This run uses the IHP SG13G2 PDK with a modified .lib file. The gates' delay, capacitance and power values were changed, so the results differ from those of the original IHP SG13G2. The other PDK files (.lef, .gds, wire RC) are unchanged.

[config.mk]
export PLATFORM = ihp-sg13g2
export DESIGN_NAME = cardinal_ring_out_arbiter
export DESIGN_NICKNAME = d
export VERILOG_FILES = /design/src/rtl/cardinal_ring_out_arbiter.sv
export SDC_FILE = /design/constraint.sdc
export NUM_CORES = 1
export LEC_CHECK = 0
export ABC_AREA = 1
export CORE_UTILIZATION = 50
export DETAILED_ROUTE_END_ITERATION = 12
export DONT_BUFFER_PORTS = 1
export GPL_TIMING_DRIVEN = 0
export LIB_FILES = /design/modified/sg13g2_stdcell_typ_1p20V_25C.lib
export PLACE_DENSITY_LB_ADDON = 0.05
export SYNTH_ARGS = -nofsm -noshare
export SYNTH_HDL_FRONTEND = slang
export SYNTH_SLANG_ARGS = --single-unit
[constraint.sdc]
create_clock -name clk -period 1.4 [get_ports clk]
set_input_delay 0.35 -clock clk [delete_from_list [all_inputs] [get_ports clk]]
set_output_delay 0.35 -clock clk [all_outputs]
set_load 0.01 [all_outputs]
[src/rtl/cardinal_ring_out_arbiter.sv]
`default_nettype none
// ============================================================================
// Module   : cardinal_ring_out_arbiter
// Brief    : Per-direction output arbiter with one-entry VC0/VC1 buffers and
//            polarity-phased draining onto the outbound ring link.
// Revision : 1.0 - initial release
// ============================================================================
module cardinal_ring_out_arbiter #(
    parameter int DATA_W = 64,
    parameter int CNT_W  = 16
) (
    input  logic              clk,
    input  logic              reset,
    output logic              polarity,
    input  logic              ring_req,
    input  logic [DATA_W-1:0] ring_data,
    output logic              ring_gnt,
    input  logic              local_req,
    input  logic [DATA_W-1:0] local_data,
    output logic              local_gnt,
    output logic              out_so,
    input  logic              out_ro,
    output logic [DATA_W-1:0] out_data,
    output logic [CNT_W-1:0]  sent_cnt
);

    localparam logic c_PRIO_RING = 1'b0;

    logic              r_polarity;
    logic [1:0]        r_full;
    logic [1:0]        r_prio;
    logic [DATA_W-1:0] r_buf [2];
    logic [CNT_W-1:0]  r_sent_cnt;

    logic              w_ring_vc;
    logic              w_local_vc;
    logic              w_ring_elig;
    logic              w_local_elig;
    logic              w_fill_vc;
    logic              w_contend;
    logic              w_ring_gnt;
    logic              w_local_gnt;
    logic              w_fill;
    logic              w_drain;
    logic [DATA_W-1:0] w_fill_data;

    // Only the VC opposite the current phase may fill, so both requesters
    // can only ever contend for the same buffer.
    always_comb begin
        w_ring_vc    = ring_data[0];
        w_local_vc   = local_data[0];
        w_fill_vc    = ~r_polarity;
        w_ring_elig  = ring_req  & ~r_full[w_ring_vc]  & (w_ring_vc  != r_polarity);
        w_local_elig = local_req & ~r_full[w_local_vc] & (w_local_vc != r_polarity);
        w_contend    = w_ring_elig & w_local_elig;
        w_ring_gnt   = w_ring_elig & (~w_local_elig | (r_prio[w_fill_vc] == c_PRIO_RING));
        w_local_gnt  = w_local_elig & ~w_ring_gnt;
        w_fill       = w_ring_gnt | w_local_gnt;
        w_fill_data  = w_ring_gnt ? ring_data : local_data;
        w_drain      = r_full[r_polarity] & out_ro;
    end

    always_ff @(posedge clk or negedge reset) begin
        if (!reset) begin
            r_polarity <= 1'b0;
            r_full     <= 2'b00;
            r_prio     <= {2{c_PRIO_RING}};
            r_sent_cnt <= '0;
        end else begin
            r_polarity <= ~r_polarity;
            if (w_drain) begin
                r_full[r_polarity] <= 1'b0;
                r_sent_cnt         <= r_sent_cnt + CNT_W'(1);
            end
            if (w_fill) begin
                r_full[w_fill_vc] <= 1'b1;
            end
            // Loser of a contended cycle gets priority next time.
            if (w_contend) begin
                r_prio[w_fill_vc] <= ~r_prio[w_fill_vc];
            end
        end
    end

    // Payload storage needs no reset; it is masked by the full flags.
    always_ff @(posedge clk) begin
        if (w_fill) begin
            r_buf[w_fill_vc] <= w_fill_data;
        end
    end

    assign polarity  = r_polarity;
    assign ring_gnt  = w_ring_gnt;
    assign local_gnt = w_local_gnt;
    assign out_so    = w_drain;
    assign out_data  = r_full[r_polarity] ? r_buf[r_polarity] : '0;
    assign sent_cnt  = r_sent_cnt;

endmodule
`default_nettype wire

[ihp-sg13g2_excerpts/config.mk]
# Some lines of ihp-sg13g2/config.mk
# The design's config.mk overrides what is set with ?=.
export DONT_USE_CELLS += \
sg13g2_lgcp_1 \
sg13g2_sighold \
sg13g2_slgcp_1 \
sg13g2_dfrbp_2
export IO_PLACER_V ?= Metal2
export IO_PLACER_H ?= Metal3
export CORE_MARGIN ?= 17.5
export PLACE_DENSITY ?= 0.65
export MIN_ROUTING_LAYER    ?= Metal2
export MAX_ROUTING_LAYER    ?= Metal5
[ihp-sg13g2_excerpts/tech.lef]
# Some lines of ihp-sg13g2/lef/sg13g2_tech.lef
LAYER Metal1
  TYPE ROUTING ;
  DIRECTION HORIZONTAL ;
  PITCH 0.42 ;
  WIDTH 0.16 ;
END Metal1
LAYER Metal2
  TYPE ROUTING ;
  DIRECTION VERTICAL ;
  PITCH 0.48 ;
  WIDTH 0.20 ;
END Metal2
LAYER Metal3
  TYPE ROUTING ;
  DIRECTION HORIZONTAL ;
  PITCH 0.42 ;
  WIDTH 0.20 ;
END Metal3
LAYER Metal4
  TYPE ROUTING ;
  DIRECTION VERTICAL ;
  PITCH 0.48 ;
  WIDTH 0.20 ;
END Metal4
LAYER Metal5
  TYPE ROUTING ;
  DIRECTION HORIZONTAL ;
  PITCH 0.42 ;
  WIDTH 0.20 ;
END Metal5
# Some lines of ihp-sg13g2/lef/sg13g2_stdcell.lef
SITE CoreSite
  CLASS CORE ;
  SIZE 0.48 BY 3.78 ;
END CoreSite
[ihp-sg13g2_excerpts/setRC.tcl]
# Some lines of ihp-sg13g2/setRC.tcl
# Resistance in kohm and capacitance in pF, per um of wire. Final timing uses extracted values instead.
set_layer_rc -layer Metal2 -resistance 2.53519E-03 -capacitance 1.69121E-04
set_layer_rc -layer Metal3 -resistance 1.54329E-03 -capacitance 1.82832E-04
set_layer_rc -layer Metal4 -resistance 6.31424E-04 -capacitance 1.66454E-04
set_layer_rc -layer Metal5 -resistance 6.84051E-04 -capacitance 8.57431E-05
set_wire_rc -signal -resistance 2.07259E-03 -capacitance 1.73072E-04
set_wire_rc -clock -resistance 2.48603E-03 -capacitance 1.44812E-04
[ihp-sg13g2_excerpts/modified/cells.lib]
/* modified .lib: these are not the original PDK's values */
/* An excerpt, not the whole library; the values are the modified ones that the flow read. It holds,
   for a selection of cell families, the type with the most instances after synthesis of the first
   run. It also covers part of the worst setup path after layout of the first run. Delay tables are
   given for some arcs of that path, cut to the rows and columns near its slews and loads. Further
   tables are examples, with their first few index points only. Other cells, attributes and tables
   are omitted. */
/* /design/modified/sg13g2_stdcell_typ_1p20V_25C.lib (modified) */
library (sg13g2_stdcell_typ_1p20V_25C) {
  delay_model : table_lookup;
  capacitive_load_unit (1,pf);
  leakage_power_unit : "1pW";
  time_unit : "1ns";
  voltage_unit : "1V";
  nom_voltage : 1.2;
  power_lut_template (POWER_7x7ds1) {
    variable_1 : input_transition_time;
    variable_2 : total_output_net_capacitance;
  }
  lu_table_template (TIMING_DELAY_7x7ds1) {
    variable_1 : input_net_transition;
    variable_2 : total_output_net_capacitance;
  }
  power_lut_template (passive_POWER_7x1ds1) {
    variable_1 : input_transition_time;
  }
  cell (sg13g2_a21oi_1) {
    area : 9.072;
    cell_leakage_power : 84.713;
    pin (Y) {
      direction : "output";
      function : "!((A1*A2)+B1)";
      timing () {
        related_pin : "A1";
        timing_sense : negative_unate;
        timing_type : combinational;
        cell_rise (TIMING_DELAY_7x7ds1) {
          index_1 ("0.0186, 0.0966, 0.174");
          index_2 ("0.001, 0.0234, 0.039");
          values ( \
            "0.0398737, 0.151898, 0.228426", \
            "0.0617506, 0.179488, 0.256376", \
            "0.0737261, 0.202684, 0.280551" \
          );
        }
      }
    }
    pin (A1) {
      direction : "input";
      capacitance : 0.00229058;
    }
    pin (A2) {
      direction : "input";
      capacitance : 0.00231761;
    }
    pin (B1) {
      direction : "input";
      capacitance : 0.0021875;
    }
  }
  cell (sg13g2_and3_2) {
    area : 12.7008;
    cell_leakage_power : 168.169;
    pin (X) {
      direction : "output";
      function : "(A*B*C)";
      timing () {
        related_pin : "A";
        timing_sense : positive_unate;
        timing_type : combinational;
        cell_rise (TIMING_DELAY_7x7ds1) {
          index_1 ("0.0186, 0.0966");
          index_2 ("0.001, 0.0468");
          values ( \
            "0.0986119, 0.176562", \
            "0.129084, 0.207621" \
          );
        }
      }
    }
    pin (A) {
      direction : "input";
      capacitance : 0.00260555;
    }
    pin (B) {
      direction : "input";
      capacitance : 0.00257444;
    }
    pin (C) {
      direction : "input";
      capacitance : 0.0025784;
    }
  }
  cell (sg13g2_buf_1) {
    area : 7.2576;
    cell_leakage_power : 62.8807;
    pin (X) {
      direction : "output";
      function : "A";
    }
    pin (A) {
      direction : "input";
      capacitance : 0.00183335;
    }
  }
  cell (sg13g2_buf_2) {
    area : 9.072;
    pin (X) {
      direction : "output";
      function : "A";
      timing () {
        related_pin : "A";
        timing_sense : positive_unate;
        timing_type : combinational;
        cell_fall (TIMING_DELAY_7x7ds1) {
          index_1 ("0.0186, 0.0966, 0.174");
          index_2 ("0.001, 0.0468");
          values ( \
            "0.0592163, 0.118891", \
            "0.0944088, 0.155345", \
            "0.117547, 0.18033" \
          );
        }
      }
    }
    pin (A) {
      direction : "input";
      capacitance : 0.0021216;
    }
  }
  cell (sg13g2_dfrbpq_1) {
    area : 48.9888;
    cell_leakage_power : 219.522;
    pin (Q) {
      direction : "output";
      function : "IQ";
    }
    pin (CLK) {
      direction : "input";
      capacitance : 0.00265889;
      internal_power () {
        rise_power (passive_POWER_7x1ds1) {
          index_1 ("0.0186, 0.0966");
          values ( \
            "0.0196633, 0.0189757" \
          );
        }
      }
    }
    pin (D) {
      direction : "input";
      capacitance : 0.00136284;
    }
    pin (RESET_B) {
      direction : "input";
      capacitance : 0.00488319;
    }
    ff (IQ,IQN) {
      clear : "RESET_B'";
      clocked_on : "CLK";
      next_state : "D";
    }
  }
  cell (sg13g2_dfrbpq_2) {
    area : 50.8032;
    pin (Q) {
      direction : "output";
      function : "IQ";
      timing () {
        related_pin : "CLK";
        timing_sense : non_unate;
        timing_type : rising_edge;
        cell_fall (TIMING_DELAY_7x7ds1) {
          index_1 ("0.0186, 0.0966, 0.174");
          index_2 ("0.001, 0.0468");
          values ( \
            "0.166796, 0.229169", \
            "0.204373, 0.266674", \
            "0.229688, 0.291984" \
          );
        }
      }
    }
    pin (CLK) {
      direction : "input";
      capacitance : 0.0026679;
    }
    pin (D) {
      direction : "input";
      capacitance : 0.00136635;
    }
    pin (RESET_B) {
      direction : "input";
      capacitance : 0.00492549;
    }
    ff (IQ,IQN) {
      clear : "RESET_B'";
      clocked_on : "CLK";
      next_state : "D";
    }
  }
  cell (sg13g2_inv_1) {
    area : 5.4432;
    cell_leakage_power : 35.2818;
    pin (Y) {
      direction : "output";
      function : "!(A)";
    }
    pin (A) {
      direction : "input";
      capacitance : 0.00263805;
    }
  }
  cell (sg13g2_inv_2) {
    area : 7.2576;
    pin (Y) {
      direction : "output";
      function : "!(A)";
      timing () {
        related_pin : "A";
        timing_sense : negative_unate;
        timing_type : combinational;
        cell_rise (TIMING_DELAY_7x7ds1) {
          index_1 ("0.0186, 0.0966");
          index_2 ("0.001, 0.0468");
          values ( \
            "0.011802, 0.0556394", \
            "0.0222179, 0.0836326" \
          );
        }
      }
    }
    pin (A) {
      direction : "input";
      capacitance : 0.00522089;
    }
  }
  cell (sg13g2_mux2_1) {
    area : 18.144;
    cell_leakage_power : 147.803;
    pin (X) {
      direction : "output";
      function : "(!S*A0)+(S*A1)";
      timing () {
        related_pin : "A0";
        timing_sense : positive_unate;
        timing_type : combinational;
        cell_rise (TIMING_DELAY_7x7ds1) {
          index_1 ("0.0186, 0.0966, 0.174");
          index_2 ("0.001, 0.0234, 0.039");
          values ( \
            "0.0699862, 0.132546, 0.171869", \
            "0.101446, 0.1643, 0.203709", \
            "0.122854, 0.1865, 0.226035" \
          );
        }
      }
      internal_power () {
        related_pin : "S";
        rise_power (POWER_7x7ds1) {
          index_1 ("0.0186, 0.0966, 0.174");
          index_2 ("0.001, 0.0234");
          values ( \
            "0.0146136, 0.0152264", \
            "0.0144665, 0.0150482", \
            "0.0144163, 0.014884" \
          );
        }
      }
    }
    pin (A0) {
      direction : "input";
      capacitance : 0.00214102;
    }
    pin (A1) {
      direction : "input";
      capacitance : 0.00222115;
    }
    pin (S) {
      direction : "input";
      capacitance : 0.00388874;
    }
  }
  cell (sg13g2_nand2_1) {
    area : 7.2576;
    cell_leakage_power : 64.184;
    pin (Y) {
      direction : "output";
      function : "!(A*B)";
      timing () {
        related_pin : "A";
        timing_sense : negative_unate;
        timing_type : combinational;
        cell_fall (TIMING_DELAY_7x7ds1) {
          index_1 ("0.0966, 0.174");
          index_2 ("0.001, 0.0234, 0.039");
          values ( \
            "0.0449915, 0.140759, 0.19565", \
            "0.0559068, 0.171018, 0.229661" \
          );
        }
      }
      internal_power () {
        related_pin : "B";
        rise_power (POWER_7x7ds1) {
          index_1 ("0.0186, 0.0966");
          index_2 ("0.001, 0.0234");
          values ( \
            "0.00247441, 0.00266157", \
            "0.0022809, 0.00248889" \
          );
        }
      }
    }
    pin (A) {
      direction : "input";
      capacitance : 0.00274163;
    }
    pin (B) {
      direction : "input";
      capacitance : 0.00282921;
    }
  }
  cell (sg13g2_nor2_1) {
    area : 7.2576;
    cell_leakage_power : 35.6571;
    pin (Y) {
      direction : "output";
      function : "!(A+B)";
      timing () {
        related_pin : "A";
        timing_sense : negative_unate;
        timing_type : combinational;
        cell_rise (TIMING_DELAY_7x7ds1) {
          index_1 ("0.0186, 0.0966, 0.174");
          index_2 ("0.001, 0.0234");
          values ( \
            "0.0465622, 0.191938", \
            "0.0728278, 0.226484", \
            "0.0870995, 0.256628" \
          );
        }
      }
    }
    pin (A) {
      direction : "input";
      capacitance : 0.00255417;
    }
    pin (B) {
      direction : "input";
      capacitance : 0.00245201;
    }
  }
  cell (sg13g2_o21ai_1) {
    area : 9.072;
    cell_leakage_power : 54.4552;
    pin (Y) {
      direction : "output";
      function : "!((A1+A2)*B1)";
      timing () {
        related_pin : "A2";
        timing_sense : negative_unate;
        timing_type : combinational;
        cell_rise (TIMING_DELAY_7x7ds1) {
          index_1 ("0.0186, 0.0966");
          index_2 ("0.001, 0.0234");
          values ( \
            "0.0701806, 0.259637", \
            "0.105477, 0.30239" \
          );
        }
      }
    }
    pin (A1) {
      direction : "input";
      capacitance : 0.00273096;
    }
    pin (A2) {
      direction : "input";
      capacitance : 0.00270589;
    }
    pin (B1) {
      direction : "input";
      capacitance : 0.0025998;
    }
  }
  cell (sg13g2_tiehi) {
    area : 7.2576;
    cell_leakage_power : 25.5491;
    pin (L_HI) {
      direction : "output";
      function : "1";
    }
  }
  cell (sg13g2_xnor2_1) {
    area : 14.5152;
    cell_leakage_power : 114.913;
    pin (Y) {
      direction : "output";
      function : "!(A^B)";
      timing () {
        related_pin : "A";
        timing_sense : non_unate;
        timing_type : combinational;
        cell_rise (TIMING_DELAY_7x7ds1) {
          index_1 ("0.0186, 0.0966, 0.174");
          index_2 ("0.001, 0.0234, 0.039");
          values ( \
            "0.0364454, 0.124898, 0.185152", \
            "0.0548983, 0.146451, 0.206949", \
            "0.0663616, 0.165066, 0.226087" \
          );
        }
      }
    }
    pin (A) {
      direction : "input";
      capacitance : 0.00416012;
    }
    pin (B) {
      direction : "input";
      capacitance : 0.00376535;
    }
  }
}
Results with the modified .lib:
Use of the excerpt's cells after synthesis of the first run

Cells by type:

| library cell     | count | area (µm²) |
|---|---|---|
| dfrbpq_1         | 149   | 7299.3 |
| inv_1            | 142   | 772.9 |
| nand2_1          | 134   | 972.5 |
| mux2_1           | 126   | 2286.1 |
| a21oi_1          | 69    | 626.0 |
| nor2_1           | 68    | 493.5 |
| o21ai_1          | 65    | 589.7 |
| buf_1            | 23    | 166.9 |
| xnor2_1          | 11    | 159.7 |
| and3_2           | 1     | 12.7 |
| buf_2            | 1     | 9.1 |
| inv_2            | 1     | 7.3 |
| tiehi            | 1     | 7.3 |
| other types (13) | 60    | 1014.2 |
| total            | 851   | 14417.1 |

Cell delays on the worst setup path of the routed design of the first run

Extracted parasitics: loads include the wires, and delays are computed at the effective capacitance, not at the whole load.

Path type: register to output
Launch clock arrival: 0.3319 ns

Arcs:

| library cell | timing arc | transitions  | wire delay to the input (ns) | input slew (ns) | load capacitance (pF) | arc delay (ns) |
|---|---|---|---|---|---|---|
| dfrbpq_2     | CLK to Q   | rise to fall | 0.0000                       | 0.0241          | 0.0377                | 0.2188 |
| buf_8        | A to X     | fall to fall | 0.0006                       | 0.0704          | 0.0193                | 0.0914 |
| buf_16       | A to X     | fall to fall | 0.0003                       | 0.0236          | 0.0518                | 0.0721 |
| buf_16       | A to X     | fall to fall | 0.0006                       | 0.0245          | 0.0316                | 0.0691 |
| buf_16       | A to X     | fall to fall | 0.0006                       | 0.0212          | 0.0747                | 0.0746 |
| buf_2        | A to X     | fall to fall | 0.0013                       | 0.0282          | 0.0174                | 0.0850 |
| buf_8        | A to X     | fall to fall | 0.0001                       | 0.0375          | 0.0398                | 0.0828 |
| o21ai_1      | A2 to Y    | fall to rise | 0.0003                       | 0.0290          | 0.0111                | 0.1611 |
| nand2_1      | A to Y     | rise to fall | 0.0002                       | 0.1684          | 0.0058                | 0.0795 |
| inv_2        | A to Y     | fall to rise | 0.0000                       | 0.0580          | 0.0145                | 0.0325 |

Data arrival time: 1.3028 ns
Required time: 1.0500 ns
Slack: -0.2528 ns

Results with the modified .lib:
==> results of run 1 <==
[cell usage in the layout, fill, tap and decap left out, types with 2 or more instances in the layout]
master,Yosys,layout
nor2b_2,3,3
dfrbpq_1,149,148
nor2_1,68,37
nand2b_1,5,5
nor2b_1,2,2
mux2_2,0,4
nand3_1,6,6
xnor2_1,11,11
o21ai_1,65,65
nand2_1,134,119
buf_1,23,37
xor2_1,4,4
buf_8,8,74
a21oi_1,69,55
nor2_2,0,31
nand2_2,2,17
buf_4,13,9
a22oi_1,2,2
inv_1,142,98
tiehi,1,128
mux2_1,126,122
a21oi_2,2,16
nand4_1,6,6
buf_2,1,16
inv_2,1,54
buf_16,6,70
[sequential cells by signal (all words and copies together), names as in the netlist]
name and cells:
polarity 1, r_buf 128, r_full 2, r_prio 2, sent_cnt 16
[power by group]
| part | switching, mW | internal [mW] |
|---|---|---|
| clock network | 1.38 | 4.14 |
| logic | 0.926 | 1.38 |
| registers | 0.242 | 11.8 |
[stage by stage]
step                total power, mW  setup TNS, ps  std cells
finish                        19.88         -30560       1144
global route                  20.41         -51090       1144
CTS                           19.69         -34650       1137
detailed placement            13.83        -128190       1028
global placement              13.74          -4573        978
floorplan                     13.40              0        978
[layout make-up]
class | count | area [sq um]
Timing Repair Buffer | 109 | 2589
Multi-Input combinational cell | 507 | 5755
Clock buffer | 49 | 1504
Buffer | 48 | 1372
Sequential cell | 149 | 7301
Tie cell | 128 | 929.0
Fill cell | 1204 | 7777
Inverter | 143 | 894.5
Clock inverter | 11 | 59.88
[worst paths after layout]
check	start	end	slack [ps]	depth (start not counted)
hold reg to reg	r_buf[0][53]	r_buf[0][53]	260	2
setup reg to reg	polarity	r_buf[0][15]	-210	17
setup / recovery	polarity	out_data[62]	-250	9
hold / removal	out_ro	r_full[1]	100	1
max in group asynchronous	reset	r_full[1]	1260	0
min in group asynchronous	reset	sent_cnt[6]	110	0
[logic make-up (layout without fill, tap and decap cells)]
logic type	Yosys count	in the layout	share of synthesized area [%]
flops	149	149	50.63
compound gates	138	138	8.784
buf+inv	194	360	11.14
xor+xnor	15	15	1.510
mux	126	126	15.86
simple gates	228	228	12.03
other cells	1	128	0.05034
[worst register-to-register path: stages (launching register included)]
cell and delay [ps]:
dfrbpq_2 230, buf_8 90, buf_16 70, buf_1 80
a21oi_2 50, nand2b_1 80, a21oi_2 70, nand2_2 70
buf_2 90, buf_8 70, buf_16 70, buf_16 70
buf_8 70, buf_16 70, buf_16 70, mux2_1 140
nor2_2 50, a21oi_2 40
[metal layers]
layer   track usage [%]  vias up  part of all wire, %
Metal3            15.97      121                   43
Metal2            25.31     2800                   54
Metal1                -     3286                    -
Metal4           0.6678        0                  3.0
Metal5                0        -                    0
[repair_timing]
| action | 4_1_cts | 5_1_grt |
|---|---|---|
| endpoints found under the setup margin | 198 | 198 |
| pin swaps | 34 | 70 |
| gates resized for setup | 250 | 157 |
| setup buffers | 57 | 22 |
==> run metrics, run 1 <==
Synth area leader=dfrbpq_1; number of H-tree levels=5; initial antenna violation count=0; max-slew violations=0; DR WL Metal3=14,150 microns; Port Buffers=0; CP max stage delay=220 ps; vias in the first global route=6,702; IO Count=217; Tmin final=1653 ps; worst hold slack=96.48 ps; tapcell count=0; Post-DP Area=0.01570 sq mm; die width=204.8 microns; post-synthesis sequential area ratio=50.63%; worst relative slew slack=93.28%; ant diodes=0; DRC viols=0; TritonCTS Buffers=49; Clock transition at path regs=20 ps; hold crit path type=input port to register; flop and latch count out of synthesis=149; mean post-synth cell area=16.94 sq um; Syn Inst Count=851; Final WS setup=-252.8 ps; final period utilization=118.1%; count of yosys warnings during synthesis=1; count leader, synth=dfrbpq_1; critical path peak fanout=8; Initial Util=51.16%; via count=6,207; Remaining Overflow, GRT=0; CTS Hold Bufs=0; Power Density=974.2 mW/mm^2; CTS tree=built; GR Util All Layers=10.22%; endpoints failing hold=0; top-area cell type share of the netlist area=50.63%; synth cell count leaders=dfrbpq_1 (149), inv_1 (142), nand2_1 (134), mux2_1 (126), a21oi_1 (69); pre-CTS WS=-1087 ps; failing checks=max-fanout violations, negative setup slack; Final ANT Viol Nets=0; TritonRoute pass-1 iters=4; peak supply drop=13.59 mV; fmax=605.0 MHz; Primary FF master, synth=dfrbpq_1; WL/cell=28.59 microns; RSZ-0062 raised after global routing=yes; leakage power=342.8 nW; Startpoint Class=register; DIE AREA=0.04195 sq mm; CP delay by family, top=buffers and inverters; Crit path buffers/inverters=7; Crit Path Class=register to primary output; clock skew=5.839 ps; Area growth, synth to finish=41.53%; synth top area cells=dfrbpq_1 (51%), mux2_1 (16%), nand2_1 (6.7%); final setup fails=197; Post-Syn Area=0.01442 sq mm; Tightest Pin Transition=168.5 ps; max-cap violation count=0; final core occ=72.41%; worst path required time=1050 ps; outcome=complete, but fails checks; CTS max path bufs=3; Critical Path Sink Type=primary output; Starting DRT DRC Count=212; routed wire length=32,710 microns; CTS Sinks=149; Metal2 WL=17,580 microns; first-pass GRT wire length=47,990 microns; library cells used by synthesis=26; Critical Path Most Common Cell=buf_16; Worst-Skew Late Latency=330 ps; max-fanout violation count=1; Final #Nets=1,268; Metal4 Routed Length=970 microns; RePlAce Congestion=0.5870; Root Buffer=buf_8; number of core rows=44; share of cells above drive strength 1=26.05%; Core ar.=0.02818 sq mm; cell area after layout=0.02040 sq mm; largest net degree at the start of global routing=22; CP cell instances=buf_8 -> buf_16 -> buf_16 -> buf_16 -> buf_2 -> buf_8 -> o21ai_1 -> nand2_1 -> inv_2; Die H=204.8 microns; Slowest cell on crit path=dfrbpq_2; via-per-instance ratio=5.426; WP data arrival=1300 ps; hpwl dp=23,540 microns
Power figures use the tool's default switching activity.
==> run 2, diff against run 1 <==
Settings changed: CELL_PAD_IN_SITES_DETAIL_PLACEMENT set to 1, CELL_PAD_IN_SITES_GLOBAL_PLACEMENT set to 2, CORE_UTILIZATION 50 to 41, CTS_CLUSTER_DIAMETER set to 200, SLEW_MARGIN set to 15.
Results with the modified .lib:
==> run metrics, run 2 (same netlist as run 1, synthesis figures left out) <==
outcome=complete, but fails checks; failing checks=max-fanout violations, negative setup slack; Crit Path Class=register to register; worst path required time=1600 ps (+550 ps); initial antenna violation count=0 (unchanged); P_sw=2.690 mW (+5.7%); Final WS setup=-404.6 ps (-151.8 ps); Starting DRT DRC Count=222 (+4.7%); CTS Sinks=149 (unchanged); Remaining Overflow, GRT=0 (unchanged); Clock transition at path regs=30 ps (about the same); Root Buffer=buf_8; ant diodes=0 (unchanged); Tot Pwr=20.05 mW (+0.88%); leakage power=455.8 nW (+33%); IO Count=217 (unchanged); CTS tree=built; number of core rows=49 (+11%); max-fanout violation count=1 (unchanged); clock power share=27.8% (about the same); final period utilization=128.9% (+11 points); CTS Hold Bufs=0 (unchanged); Die H=222.5 microns (+8.6%); Startpoint Class=register; max reg flops=128 (unchanged); Final #Nets=1,291 (+1.8%); tapcell count=0 (unchanged); DIE AREA=0.04952 sq mm (+18%); via-per-instance ratio=5.495 (+1.3%); worst relative slew slack=93.61% (+0.33 points); largest net degree at the start of global routing=22 (unchanged); Final ANT Viol Nets=0 (unchanged); Initial Util=41.58% (-9.6 points); CTS max path bufs=3 (unchanged); Port Buffers=0 (unchanged); RePlAce Congestion=0.5720 (-2.6%); most frequent cells in the layout=dfrbpq_1 (148), tiehi (128), nand2_1 (125); WL/cell=32.25 microns (+13%); clock skew=9.514 ps (+3.675 ps); Top reg by flops=r_buf; Core ar.=0.03467 sq mm (+23%); Critical Path Sink Type=register; first-pass GRT wire length=53,880 microns (+12%); endpoints failing hold=0 (unchanged); routed wire length=37,630 microns (+15%); Internal=17.36 mW (+0.18%); commonest non-fill, non-tap cell in the layout=dfrbpq_1; worst hold slack=101.9 ps (+5.409 ps); hold crit path type=input port to register; FILL cells=2,095 (+74%); Power Density=951.8 mW/mm^2 (-2.3%); Worst-Skew Late Latency=340 ps (about the same); RSZ-0062 raised after global routing=yes; Seq pwr share=60.1% (-0.5 points); hpwl dp=26,750 microns (+14%); via count=6,413 (+3.3%); fmax=554.1 MHz (-8.4%); GR Util All Layers=9.719% (-0.50 points); final setup fails=200 (+1.5%); critical path peak fanout=8 (unchanged); Tmin final=1805 ps (+151.8 ps); Tightest Pin Transition=160.2 ps (-8.260 ps); TritonCTS Buffers=49 (unchanged); TritonRoute pass-1 iters=4 (unchanged); Area growth, synth to finish=46.15%; max-cap violation count=0 (unchanged); share of cells above drive strength 1=31.45% (+5.4 points); DRC viols=0 (unchanged); number of H-tree levels=5 (unchanged); Switching Fraction=13.41% (+0.61 points); Comb pwr share=12.1% (+0.5 points); peak supply drop=22.90 mV (+69%); die width=222.5 microns (+8.6%); WP data arrival=2010 ps (+710 ps); max-slew violations=0 (unchanged); vias in the first global route=7,114 (+6.1%)
==> run 2: routing by layer <==
metal	global-route usage, %	wire length, microns	vias to the layer above	share of wire, %
Metal1	-	-	3317	-
Metal2	24.92	21480	3041	57
Metal3	14.90	15800	55	42
Metal4	0.06207	358	0	0.95
Metal5	0	0	-	0
==> run 2: final cells by class <==
| cell class | instances | area (sq um) | area share, % |
|---|---|---|---|
| Tie cell | 128 | 929.0 | 4.409 |
| Inverter | 143 | 907.2 | 4.306 |
| Clock inverter | 11 | 59.88 | 0.2842 |
| Multi-Input combinational cell | 507 | 5949 | 28.24 |
| Sequential cell | 149 | 7301 | 34.65 |
| Buffer | 45 | 1393 | 6.613 |
| Clock buffer | 49 | 1504 | 7.139 |
| Timing Repair Buffer | 135 | 3026 | 14.36 |
==> run 2: what timing repair did <==
| action | in CTS | in global routing |
|---|---|---|
| endpoints found under the setup margin | 204 | 200 |
| gates cloned | 0 | 0 |
| gates resized for setup | 280 | 228 |
| pin swaps | 53 | 76 |
| setup buffers | 62 | 42 |
==> run 2: worst paths after layout <==
path                              start           end  slack [ps]  cells past startpoint
setup / recovery               polarity  r_buf[1][47]        -400                     18
hold / removal                   out_ro     r_full[0]         100                      1
setup reg to reg               polarity  r_buf[1][47]        -400                     18
hold reg to reg            r_buf[0][51]  r_buf[0][51]         260                      2
max in group asynchronous         reset     r_prio[0]        1250                      0
min in group asynchronous         reset   sent_cnt[1]         110                      0
==> run 2: power by group through the flow <==
stage	logic, mW	registers (mW)	clock network [mW]
final	2.43	12.1	5.57
after global routing	2.64	12.1	5.85
after CTS	2.20	12.1	5.62
after detailed placement	1.77	12.1	0
after global placement	1.65	12.1	0
after floorplan	1.37	12.0	0
==> run 2: worst max-delay path: stages (launching register included) <==
cell      delay [ps]
dfrbpq_2         230
buf_8             90
buf_16            60
a21oi_2           40
nand3b_1         170
inv_1             50
buf_2             80
nand2b_2          50
nand2_2           50
buf_16            80
buf_1             70
buf_8             70
buf_8             60
buf_16            60
buf_16            60
buf_16            60
buf_16            60
mux2_2           180
mux2_1           130
==> run 2: through the flow <==
stage	std cells	setup TNS, ps	utilization [%]	instance area (sq um)	setup slack, ps
after detailed placement	1027	-143550	45.26	15690	-1188
after CTS	1141	-36290	56.34	19540	-345.2
after global placement	978	-4684	44.24	15340	-124.0
final	1167	-58630	60.77	21070	-404.6
after floorplan	978	0	-	15340	138.9
after global routing	1167	-79310	60.77	21070	-506.7
==> run 3, diff against run 2 <==
Settings changed: GPL_TIMING_DRIVEN 0 to unset.
Results with the modified .lib:
==> run metrics, run 3 (same netlist as run 1, synthesis figures left out) <==
Final WS setup=-80.62 ps (+324.0 ps); number of H-tree levels=5 (unchanged); critical path peak fanout=6 (-2); initial antenna violation count=0 (unchanged); ant diodes=0 (unchanged); hpwl dp=23,480 microns (-12%); share of cells above drive strength 1=23.17% (-8.3 points); Top reg by flops=r_buf; outcome=complete, but fails checks; RePlAce Congestion=0.5635 (-1.5%); hold crit path type=input port to register; CTS Sinks=149 (unchanged); WL/cell=27.39 microns (-15%); top routing layer used=Metal4; Comb pwr share=10.2% (-1.9 points); IO Count=217 (unchanged); peak supply drop=37.74 mV (+65%); GR Util All Layers=8.093% (-1.6 points); TritonRoute pass-1 iters=4 (unchanged); final setup fails=56 (-72%); fmax=675.4 MHz (+22%); DIE AREA=0.04952 sq mm (unchanged); pre-CTS WS=-329.2 ps (+858.4 ps); Slowest cell on crit path=dfrbpq_2; largest net degree at the start of global routing=22 (unchanged); first-pass GRT wire length=46,270 microns (-14%); Seq pwr share=61.7% (+1.6 points); Clock transition at path regs=30 ps (about the same); Power Density=1018 mW/mm^2 (+7.0%); Core ar.=0.03467 sq mm (unchanged); clock skew=4.908 ps (-4.606 ps); Port Buffers=0 (unchanged); CP max stage delay=190 ps (-40 ps); Final #Nets=1,246 (-3.5%); P_sw=2.479 mW (-7.8%); endpoints failing hold=0 (unchanged); final period utilization=105.8% (-23 points); Hold Path Origin=out_ro; die width=222.5 microns (unchanged); WP data arrival=1130 ps (-880 ps); RR Startpoint=polarity; Tmin final=1481 ps (-324.0 ps); Worst-Skew Late Latency=320 ps (-20 ps); Remaining Overflow, GRT=0 (unchanged); via count=5,884 (-8.2%); Critical Path Sink Type=primary output; Tot Pwr=19.53 mW (-2.6%); worst path required time=1050 ps (-550 ps); via-per-instance ratio=5.244 (-4.6%); Metal4 Routed Length=128 microns (-64%); Switching Fraction=12.69% (-0.72 points); max-slew violations=0 (unchanged); Critical path origin=polarity; max-fanout violation count=1 (unchanged); failing checks=max-fanout violations, negative setup slack; number of core rows=49 (unchanged); DRC viols=0 (unchanged); tapcell count=0 (unchanged); Crit Path Class=register to primary output; DR WL Metal3=13,340 microns (-16%); worst relative slew slack=90.39% (-3.2 points); Critical Path Most Common Cell=buf_16; Startpoint Class=register; RSZ-0062 raised after global routing=yes; Area growth, synth to finish=33.04%; CP delay by family, top=buffers and inverters; Final ANT Viol Nets=0 (unchanged); most frequent cells in the layout=dfrbpq_1 (148), tiehi (128), mux2_1 (122); Root Buffer=buf_8; leakage power=482.7 nW (+5.9%); vias in the first global route=6,704 (-5.8%); Die H=222.5 microns (unchanged); clock power share=28.2% (+0.4 points); Initial Util=41.58% (unchanged); TritonCTS Buffers=49 (unchanged); CTS tree=built; Tightest Pin Transition=240.8 ps (+80.65 ps); CP cell instances=buf_8 -> buf_16 -> buf_16 -> buf_16 -> buf_1 -> o21ai_1 -> nand2_1 -> inv_2; CTS max path bufs=3 (unchanged); routed wire length=30,740 microns (-18%); Internal=17.05 mW (-1.8%); max reg flops=128 (unchanged); Crit path buffers/inverters=6 (-6); Metal2 WL=17,270 microns (-20%); max-cap violation count=0 (unchanged); Starting DRT DRC Count=149 (-33%); commonest non-fill, non-tap cell in the layout=dfrbpq_1
## run 3: what timing repair did
action | 4_1_cts | 5_1_grt
gates cloned | 0 | 0
endpoints found under the setup margin | 146 | 189
setup buffers | 25 | 11
pin swaps | 77 | 34
gates resized for setup | 219 | 102
hold buffers | 0 | 0
## run 3: routing by layer
metal   GRT usage, %  vias up
Metal1             -     3235
Metal3         12.80       24
Metal2         20.31     2625
Metal4             0        0
Metal5             0        -
## run 3: path summary, 6_finish.rpt
path / to / cells past startpoint / slack (ps)
max in group asynchronous: sent_cnt[7] / 0 / 1250
min: r_full[1] / 1 / 100
min reg2reg: r_buf[0][4] / 2 / 260
min in group asynchronous: sent_cnt[12] / 0 / 120
max: out_data[59] / 8 / -80
max reg2reg: r_buf[0][2] / 14 / -30
## run 3: power by group through the flow
stage          Combinational [mW]  Sequential (mW)  Clock [mW]
6_report                     1.99             12.0        5.50
5_1_grt                      2.21             12.1        5.77
4_1_cts                      1.93             12.0        5.58
3_5_place_dp                 1.67             12.1           0
3_3_place_gp                 1.61             12.1           0
2_1_floorplan                1.37             12.0           0
## run 3: cell type report
| type | count | area, sq um |
|---|---|---|
| Inverter | 143 | 910.8 |
| Clock buffer | 49 | 1504 |
| Multi-Input combinational cell | 507 | 5668 |
| Timing Repair Buffer | 135 | 2807 |
| Tie cell | 128 | 929.0 |
| Sequential cell | 149 | 7301 |
| Fill cell | 2205 | 15490 |
| Clock inverter | 11 | 59.88 |
## run 3: metrics by stage
step | instances | TNS, ps | hold WS (ps) | cell area, sq um | util, %
after global placement | 1028 | -16480 | 249.1 | 15300 | 44.12
after global routing | 1122 | -12340 | 67.22 | 19180 | 55.32
after detailed placement | 1028 | -21550 | 252.7 | 15300 | 44.12
after CTS | 1113 | -3412 | 77.82 | 18470 | 53.25
final | 1122 | -1711 | 101.7 | 19180 | 55.32
after floorplan | 978 | 0 | 231.6 | 15340 | -
